**config.mk**
```make
export PLATFORM = asap7
export DESIGN_NAME = zone_light_gen
export DESIGN_NICKNAME = d
export VERILOG_FILES = /design/src/rtl/zone_light_pkg.sv /design/src/rtl/zone_peak_bank.sv /design/src/rtl/zone_light_gen.sv
export SDC_FILE = /design/constraint.sdc
export NUM_CORES = 2
export LEC_CHECK = 0
export ABC_AREA = 1
export BUFFER_PORTS_ARGS = -buffer_cell BUFx2_ASAP7_75t_R
export CORE_UTILIZATION = 45
export CORNER = BC
export DETAILED_ROUTE_END_ITERATION = 10
export PLACE_DENSITY_LB_ADDON = 0.2
export SETUP_SLACK_MARGIN = 50.0
export SYNTH_ARGS = -nofsm -noshare
export SYNTH_HDL_FRONTEND = slang
export SYNTH_SLANG_ARGS = --single-unit
```
**constraint.sdc**
```tcl
# times in ps, capacitances in fF
create_clock -name I_clk -period 1410 [get_ports I_clk]
set_clock_uncertainty 20 [all_clocks]
set_input_delay 141 -clock I_clk [delete_from_list [all_inputs] [get_ports I_clk]]
set_output_delay 141 -clock I_clk [all_outputs]
set_load 2 [all_outputs]
```
**src/rtl/zone_light_pkg.sv**
```systemverilog
// Shared types and helpers for the zone-brightness writer.
package zone_light_pkg;

  localparam int LIGHT_W = 16;
  localparam int INDEX_W = 9;
  localparam int LUMA_W  = 8;

  typedef enum logic [1:0] {
    ST_IDLE    = 2'd0,
    ST_EMIT    = 2'd1,
    ST_REFRESH = 2'd2
  } zl_state_e;

  // Luma approximation used for peak tracking: brightest of the three channels.
  function automatic logic [LUMA_W-1:0] max3(input logic [LUMA_W-1:0] a,
                                             input logic [LUMA_W-1:0] b,
                                             input logic [LUMA_W-1:0] c);
    logic [LUMA_W-1:0] m;
    m = (a > b) ? a : b;
    return (m > c) ? m : c;
  endfunction

endpackage

```
**src/rtl/zone_peak_bank.sv**
```systemverilog
// Per-column peak registers: an accumulate bank fed by the pixel stream and a
// shadow bank that holds a finished band while it is being written out.
module zone_peak_bank
  import zone_light_pkg::*;
#(
  parameter int COLS  = 32,
  parameter int COL_W = $clog2(COLS + 1)
) (
  input  logic              clk,
  input  logic              rst,
  input  logic              upd_en,
  input  logic [COL_W-1:0]  upd_col,
  input  logic [LUMA_W-1:0] upd_luma,
  input  logic              clr,
  input  logic              copy,
  input  logic              rd_acc,
  input  logic [COL_W-1:0]  rd_col,
  output logic [LUMA_W-1:0] rd_peak
);

  logic [LUMA_W-1:0] acc_q [COLS];
  logic [LUMA_W-1:0] acc_d [COLS];
  logic [LUMA_W-1:0] shd_q [COLS];
  logic [LUMA_W-1:0] shd_d [COLS];

  // Next-state: copy to shadow sees the pre-clear accumulate contents.
  always_comb begin
    for (int c = 0; c < COLS; c++) begin
      acc_d[c] = acc_q[c];
      shd_d[c] = shd_q[c];
      if (copy) shd_d[c] = acc_q[c];
      if (clr) begin
        acc_d[c] = '0;
      end else if (upd_en && (upd_col == COL_W'(c)) && (upd_luma > acc_q[c])) begin
        acc_d[c] = upd_luma;
      end
    end
  end

  // Bank registers.
  always_ff @(posedge clk or posedge rst) begin
    if (rst) begin
      for (int c = 0; c < COLS; c++) begin
        acc_q[c] <= '0;
        shd_q[c] <= '0;
      end
    end else begin
      for (int c = 0; c < COLS; c++) begin
        acc_q[c] <= acc_d[c];
        shd_q[c] <= shd_d[c];
      end
    end
  end

  // Read port; rd_acc lets the first write of a band bypass the shadow copy.
  always_comb begin
    rd_peak = '0;
    for (int c = 0; c < COLS; c++) begin
      if (rd_col == COL_W'(c)) rd_peak = rd_acc ? acc_q[c] : shd_q[c];
    end
  end

endmodule

```
**src/rtl/zone_light_gen.sv**
```systemverilog
// Zone peak-luma writer: reduces each video frame to ZONE_COLS x ZONE_ROWS
// peaks and writes them as indexed 16-bit light values, then a refresh pulse.
// Optional macro LIGHT_FLOOR_EN clamps every emitted value to at least MIN_LIGHT.
//
// Handshake: light_valid is a one-cycle write strobe with no back-pressure;
// light/light_index are meaningful only while light_valid=1 and hold otherwise.
// light_refresh pulses for one cycle, never together with light_valid.
module zone_light_gen
  import zone_light_pkg::*;
#(
  parameter int               H_ACTIVE  = 1280,
  parameter int               V_ACTIVE  = 720,
  parameter int               ZONE_COLS = 32,
  parameter int               ZONE_ROWS = 16,
  parameter logic [LIGHT_W-1:0] MIN_LIGHT = 16'h0400
) (
  input  logic               I_clk,
  input  logic               sys_rst,
  input  logic               I_vs,
  input  logic               I_de,
  input  logic [23:0]        I_pix,
  output logic               light_valid,
  output logic [LIGHT_W-1:0] light,
  output logic [INDEX_W-1:0] light_index,
  output logic               light_refresh,
  output logic               overflow,
  output zl_state_e          dbg_state
);

  localparam int ZW    = H_ACTIVE / ZONE_COLS;
  localparam int BH    = V_ACTIVE / ZONE_ROWS;
  localparam int PX_W  = $clog2(H_ACTIVE + 1);
  localparam int LN_W  = $clog2(V_ACTIVE + 1);
  localparam int SUB_W = $clog2(ZW + 1);
  localparam int COL_W = $clog2(ZONE_COLS + 1);
  localparam int BL_W  = $clog2(BH + 1);
  localparam int ROW_W = $clog2(ZONE_ROWS + 1);

`ifdef LIGHT_FLOOR_EN
  localparam logic FLOOR_ON = 1'b1;
`else
  localparam logic FLOOR_ON = 1'b0;
`endif

  logic              vs_q, de_q;
  logic [PX_W-1:0]   px_q, px_d;
  logic [SUB_W-1:0]  sub_q, sub_d;
  logic [COL_W-1:0]  col_q, col_d;
  logic [LN_W-1:0]   ln_q, ln_d;
  logic [BL_W-1:0]   bl_q, bl_d;
  logic [ROW_W-1:0]  row_q, row_d;

  zl_state_e         state_q;
  logic [COL_W-1:0]  ecol_q;
  logic [ROW_W-1:0]  erow_q;
  logic              light_valid_q, light_refresh_q, overflow_q;
  logic [LIGHT_W-1:0] light_q;
  logic [INDEX_W-1:0] light_index_q;

  logic              vs_rise, de_fall, px_ok, ln_ok, pix_take, band_end, accept;
  logic [LUMA_W-1:0] luma, rd_peak;
  logic [COL_W-1:0]  emit_col;
  logic [ROW_W-1:0]  emit_row;
  logic [INDEX_W-1:0] idx_c;
  logic [LIGHT_W-1:0] raw_c, light_c;

  // Edge detection, range gating and band-end decision.
  always_comb begin
    vs_rise  = I_vs & ~vs_q;
    de_fall  = ~I_de & de_q;
    px_ok    = (px_q < PX_W'(H_ACTIVE));
    ln_ok    = (ln_q < LN_W'(V_ACTIVE));
    pix_take = I_de & px_ok & ln_ok & ~vs_rise;
    band_end = de_fall & ln_ok & ~vs_rise & (bl_q == BL_W'(BH - 1));
    accept   = band_end & (state_q == ST_IDLE);
    luma     = max3(I_pix[23:16], I_pix[15:8], I_pix[7:0]);
  end

  // Pixel/line position counters; zone column tracked without a divider.
  always_comb begin
    px_d  = px_q;
    sub_d = sub_q;
    col_d = col_q;
    ln_d  = ln_q;
    bl_d  = bl_q;
    row_d = row_q;
    if (vs_rise) begin
      px_d  = '0;
      sub_d = '0;
      col_d = '0;
      ln_d  = '0;
      bl_d  = '0;
      row_d = '0;
    end else begin
      if (I_de && px_ok) begin
        px_d = px_q + PX_W'(1);
        if (sub_q == SUB_W'(ZW - 1)) begin
          sub_d = '0;
          col_d = col_q + COL_W'(1);
        end else begin
          sub_d = sub_q + SUB_W'(1);
        end
      end
      if (de_fall) begin
        px_d  = '0;
        sub_d = '0;
        col_d = '0;
        if (ln_ok) begin
          ln_d = ln_q + LN_W'(1);
          if (bl_q == BL_W'(BH - 1)) begin
            bl_d  = '0;
            row_d = row_q + ROW_W'(1);
          end else begin
            bl_d = bl_q + BL_W'(1);
          end
        end
      end
    end
  end

  // Counter and edge-history registers.
  always_ff @(posedge I_clk or posedge sys_rst) begin
    if (sys_rst) begin
      vs_q  <= 1'b0;
      de_q  <= 1'b0;
      px_q  <= '0;
      sub_q <= '0;
      col_q <= '0;
      ln_q  <= '0;
      bl_q  <= '0;
      row_q <= '0;
    end else begin
      vs_q  <= I_vs;
      de_q  <= I_de;
      px_q  <= px_d;
      sub_q <= sub_d;
      col_q <= col_d;
      ln_q  <= ln_d;
      bl_q  <= bl_d;
      row_q <= row_d;
    end
  end

  zone_peak_bank #(
    .COLS  (ZONE_COLS),
    .COL_W (COL_W)
  ) u_bank (
    .clk      (I_clk),
    .rst      (sys_rst),
    .upd_en   (pix_take),
    .upd_col  (col_q),
    .upd_luma (luma),
    .clr      (vs_rise | band_end),
    .copy     (accept),
    .rd_acc   (accept),
    .rd_col   (emit_col),
    .rd_peak  (rd_peak)
  );

  // Value and index of the write issued this cycle; column 0 of a new band is
  // read straight from the accumulate bank so it lands one cycle after band end.
  always_comb begin
    emit_col = accept ? '0 : ecol_q;
    emit_row = accept ? row_q : erow_q;
    idx_c    = INDEX_W'(emit_row) * INDEX_W'(ZONE_COLS) + INDEX_W'(emit_col);
    raw_c    = {rd_peak, rd_peak};
    light_c  = (FLOOR_ON && (raw_c < MIN_LIGHT)) ? MIN_LIGHT : raw_c;
  end

  // Emission FSM with registered write/refresh outputs and sticky overflow.
  always_ff @(posedge I_clk or posedge sys_rst) begin
    if (sys_rst) begin
      state_q         <= ST_IDLE;
      ecol_q          <= '0;
      erow_q          <= '0;
      light_valid_q   <= 1'b0;
      light_q         <= '0;
      light_index_q   <= '0;
      light_refresh_q <= 1'b0;
      overflow_q      <= 1'b0;
    end else begin
      light_refresh_q <= 1'b0;
      if (vs_rise) overflow_q <= 1'b0;
      else if (band_end && (state_q != ST_IDLE)) overflow_q <= 1'b1;
      case (state_q)
        ST_IDLE: begin
          light_valid_q <= 1'b0;
          if (accept) begin
            state_q       <= ST_EMIT;
            erow_q        <= row_q;
            ecol_q        <= COL_W'(1);
            light_valid_q <= 1'b1;
            light_index_q <= idx_c;
            light_q       <= light_c;
          end
        end
        ST_EMIT: begin
          if (ecol_q == COL_W'(ZONE_COLS)) begin
            light_valid_q <= 1'b0;
            if (erow_q == ROW_W'(ZONE_ROWS - 1)) begin
              light_refresh_q <= 1'b1;
              state_q         <= ST_REFRESH;
            end else begin
              state_q <= ST_IDLE;
            end
          end else begin
            light_valid_q <= 1'b1;
            light_index_q <= idx_c;
            light_q       <= light_c;
            ecol_q        <= ecol_q + COL_W'(1);
          end
        end
        ST_REFRESH: begin
          state_q <= ST_IDLE;
        end
        default: begin
          state_q <= ST_IDLE;
        end
      endcase
    end
  end

  assign light_valid   = light_valid_q;
  assign light         = light_q;
  assign light_index   = light_index_q;
  assign light_refresh = light_refresh_q;
  assign overflow      = overflow_q;
  assign dbg_state     = state_q;

endmodule

```
==> flow_summary_export.csv <==
group,metric,value,unit
setup_path,worstSetupEndpoint,"light[9]$_DFFE_PP0P_",
global_route,grt_start_max_net_pins,113,
setup_path,critical_path_arrival,813,ps
sta,final_max_slew_viol_count,37,
sta,timing.setup.tns,0,ps
synth,synth_area_per_cell,0.138,um^2
synth,synthesized_instance_count,4026,
power_and_ir_drop,total_leakage_power,313,nW
synth,seq_area_frac_synth,40.3,%
power_and_ir_drop,total_power,1.38,mW
setup_path,setup.worst_path.start_class,"flop",
cts,clockBufferDepth,3,
placed_design,dp_slack,588,ps
cts,cts_made_buffers,34,
layout,finish.net_count,4529,
global_route,vias_in_the_first_global_route,32300,
global_route,grt_pass1_wl,22.3,mm
layout,finish.utilization,48.5,%
drt,post_drt_wl_per_cell,3.29,um
synth,postSynth.topFlopCell,"DFFASRHQNx1_ASAP7_75t_R",
placed_design,gp_congestion,0.630,
setup_path,crit_required,1450,ps
setup_path,worstRegToRegCells,18,
setup_path,cpMaxStageDelayCell,"BUFx3_ASAP7_75t_R",
synth,synth_seq_cells,591,
setup_path,path_max_fanout,112,
die,coreArea,1220,um^2
cts,cts.root.buffer_cell,"BUFx8_ASAP7_75t_R",
setup_path,timing.critical_path.depth,18,
sta,rsz0062_at_grt,"false",
setup_path,cp.buffers_inverters,6,
synth,synth-async-reset-ratio,100,%
layout,final_area,593,um^2
setup_path,reg2reg_slack,637,ps
sta,max_freq,1290,MHz
setup_path,worst_r2r_endpoint,"light[9]$_DFFE_PP0P_",
synth,synth_top_cells_by_area,"DFFASRHQNx1_ASAP7_75t_R 40%, NOR2x1_ASAP7_75t_R 8.3%, OAI21x1_ASAP7_75t_R 7.9%, NAND3x1_ASAP7_75t_R 6.4%, AO21x1_ASAP7_75t_R 5.5%",
layout,antenna_cells_inserted,0,
cts,cts.clk_slew.worst_paths,15,ps
die,die-area,1380,um^2
placed_design,placement.io_buffers,57,
sta,final.period_utilization,54.8,%
setup_path,cp_peak_stage_delay,75,ps
drt,detailroute.via_count,39500,
global_route,globalRouteOverflowTotal,0,
die,boundary_pin_count,58,
cts,clock_tree.htree_level_count,2,
sta,setup_viol,0,
cts,post_cts_resize_count,0,
power_and_ir_drop,power.ir.vdd_worst,967,uV
setup_path,timing.critical_path.cells,"INVx1 -> NAND2x1 -> AO21x1 -> AO21x1 -> NAND2x1 -> NOR2x1 -> AND2x2 -> NAND2x1 -> BUFx3 -> INVx3 -> BUFx6f -> BUFx6f -> BUFx3 -> AO21x1 -> AO22x1 -> AOI221x1 -> AND5x1 -> AOI22x1",
setup_path,setup.worst_path.end_class,"flop",
cts,tritoncts,"done",
die,die-width,37.2,um
drt,final_antenna_net_count,0,
synth,synth_cell_type_count,41,
cts,worst_skew_pair.late_latency,76,ps
cts,postCtsSetupRepairBufs,0,
die,die_height,37.2,um
layout,post_route_cells_drive_above_1_share,10.3,%
drt,drt_iter0_drc,1142,
drt,via_to_cell_ratio,8.15,
placed_design,postPlaceCellArea,578,um^2
cts,clock_sinks,591,
hold_path,worstHoldPathType,"reg -> reg",
synth,yosys_warnings,1,
setup_path,timing.critical_path.from,"ln_q[6]$_DFFE_PP0P_",
cts,hold_buffers,0,
sta,timing.slew.headroom,-19.2,%
synth,yosys.area.top_type,"DFFASRHQNx1_ASAP7_75t_R",
setup_path,regToRegStartpoint,"ln_q[6]$_DFFE_PP0P_",
die,core.rowCount,129,
drt,drt-pass1-iter-count,6,
placed_design,dp_hpwl,11.1,mm
outcome,status,"finished, violations left",
sta,timing_worst_slew_pin_value,381,ps
setup_path,critical_path_class,"reg -> reg",
setup_path,path_delay_family,"buffers and inverters",
drt,count_of_unresolved_drc_violations_after_routing,0,
outcome,violations,"max-slew violations",
synth,yosys.area.top_type_share,40.3,%
synth,post_syn_area,556,um^2
drt,route.final.wire_length,15.9,mm
sta,finalWorstPathRequiredPeriod,773,ps
die,initial_core_util,45.5,%
flow_run,max_cap_violations,0,
sta,postLayoutSetupSlackWorst,637,ps
sta,hold_fails_final_rpt,0,
global_route,grt_usage,13.6,%
power_and_ir_drop,pwr_density_cell,2330,nW/um^2
layout,layout-area-overhead-vs-synth,6.55,%
-- layer usage --
layer | vias up | wire length (um) | GRT usage (%)
M1 | 13600 | - | -
M4 | 222 | 2230 | 4.21
M6 | 4 | 6 | 0
M2 | 22600 | 5940 | 34.6
M7 | - | 14 | 0.0957
M3 | 3073 | 7440 | 25.9
M5 | 12 | 312 | 1.87
-- cell usage after synthesis (32+ instances only) --
master and n:
NOR2x1_ASAP7_75t_R 526, AOI221x1_ASAP7_75t_R 33, AO22x1_ASAP7_75t_R 65, BUFx2_ASAP7_75t_R 163
BUFx6f_ASAP7_75t_R 34, DFFASRHQNx1_ASAP7_75t_R 591, XOR2x2_ASAP7_75t_R 81, BUFx3_ASAP7_75t_R 32
AOI21x1_ASAP7_75t_R 154, NAND2x1_ASAP7_75t_R 318, AOI22x1_ASAP7_75t_R 51, OA21x2_ASAP7_75t_R 43
AND3x1_ASAP7_75t_R 125, OAI21x1_ASAP7_75t_R 379, AO21x1_ASAP7_75t_R 347, NAND3x1_ASAP7_75t_R 223
AND2x2_ASAP7_75t_R 87, INVx1_ASAP7_75t_R 547
-- cells in the final DEF (no fill, tap or decap), types with 7 or more instances in the layout --
master and instances:
OAI22x1_ASAP7_75t_R 9, INVx1_ASAP7_75t_R 544, OAI21x1_ASAP7_75t_R 379, AOI221x1_ASAP7_75t_R 33
XOR2x2_ASAP7_75t_R 81, AND4x1_ASAP7_75t_R 15, AND2x2_ASAP7_75t_R 87, AO21x1_ASAP7_75t_R 347
AOI21x1_ASAP7_75t_R 154, AO221x1_ASAP7_75t_R 8, INVx2_ASAP7_75t_R 20, BUFx8_ASAP7_75t_R 10
AO32x1_ASAP7_75t_R 28, BUFx3_ASAP7_75t_R 25, AND3x1_ASAP7_75t_R 124, MAJx2_ASAP7_75t_R 28
BUFx6f_ASAP7_75t_R 7, OA21x2_ASAP7_75t_R 43, NOR3x1_ASAP7_75t_R 24, DFFASRHQNx1_ASAP7_75t_R 591
AOI22x1_ASAP7_75t_R 51, OA211x2_ASAP7_75t_R 7, NAND2x2_ASAP7_75t_R 17, TIEHIx1_ASAP7_75t_R 591
BUFx2_ASAP7_75t_R 61, NAND2x1_ASAP7_75t_R 317, NOR2x1_ASAP7_75t_R 520, BUFx16f_ASAP7_75t_R 33
NAND3x1_ASAP7_75t_R 223, AND5x1_ASAP7_75t_R 23, AO22x1_ASAP7_75t_R 65, NOR2x2_ASAP7_75t_R 11
-- where the power goes --
group / internal, mW / switching, mW
sequential: 0.460 / 0.0111
clock: 0.266 / 0.240
combinational: 0.121 / 0.280
-- layout make-up --
type | count | area, um^2
clock inverters | 11 | 0.977
tie cells | 591 | 25.9
flip-flops and latches | 591 | 224
clock buffers | 50 | 13.2
fillers | 6444 | 630
well taps | 323 | 9.42
repair buffers | 90 | 7.68
multi-input cells | 2627 | 286
inverters | 566 | 25.1
-- sequential cells by signal, indices dropped and copies added, names as in the netlist, 6 cells and up --
name / flops
sub_q: 6
col_q: 6
px_q: 11
bl_q: 6
u_bank.acc_q: 256
ln_q: 10
light_index: 9
u_bank.shd_q: 256
light: 8
ecol_q: 6
-- per-stage QoR --
stage,hold slack [ps],instances
2_1_floorplan,16.9,4616
3_3_place_gp,17.8,4787
3_5_place_dp,18.0,4787
4_1_cts,18.1,4848
5_1_grt,18.8,4849
6_report,18.0,4849
-- cell families after synthesis --
logic type	share of synthesized area (%)
DFF	40.3
other	0.00787
AOI/OAI and AO/OA	22.7
buffers and inverters	8.31
xor gates and xnor gates	2.54
and+or+nand+nor	25.5
adders and majority gates	0.661
-- worst min-delay path by stage --
| stage | start | end | slack (ps) | cells after the start |
|---|---|---|---|---|
| finish | u_bank.acc_q[132]$_DFFE_PP0P_ | u_bank.acc_q[132]$_DFFE_PP0P_ | 18 | 1 |
| global route | u_bank.acc_q[37]$_DFFE_PP0P_ | u_bank.acc_q[37]$_DFFE_PP0P_ | 19 | 1 |
| CTS | u_bank.acc_q[132]$_DFFE_PP0P_ | u_bank.acc_q[132]$_DFFE_PP0P_ | 18 | 1 |
| detailed placement | u_bank.acc_q[132]$_DFFE_PP0P_ | u_bank.acc_q[132]$_DFFE_PP0P_ | 18 | 1 |
| global placement | u_bank.acc_q[132]$_DFFE_PP0P_ | u_bank.acc_q[132]$_DFFE_PP0P_ | 18 | 1 |
| floorplan | u_bank.acc_q[121]$_DFFE_PP0P_ | u_bank.acc_q[121]$_DFFE_PP0P_ | 17 | 1 |
(Power assumes the default switching activity.)
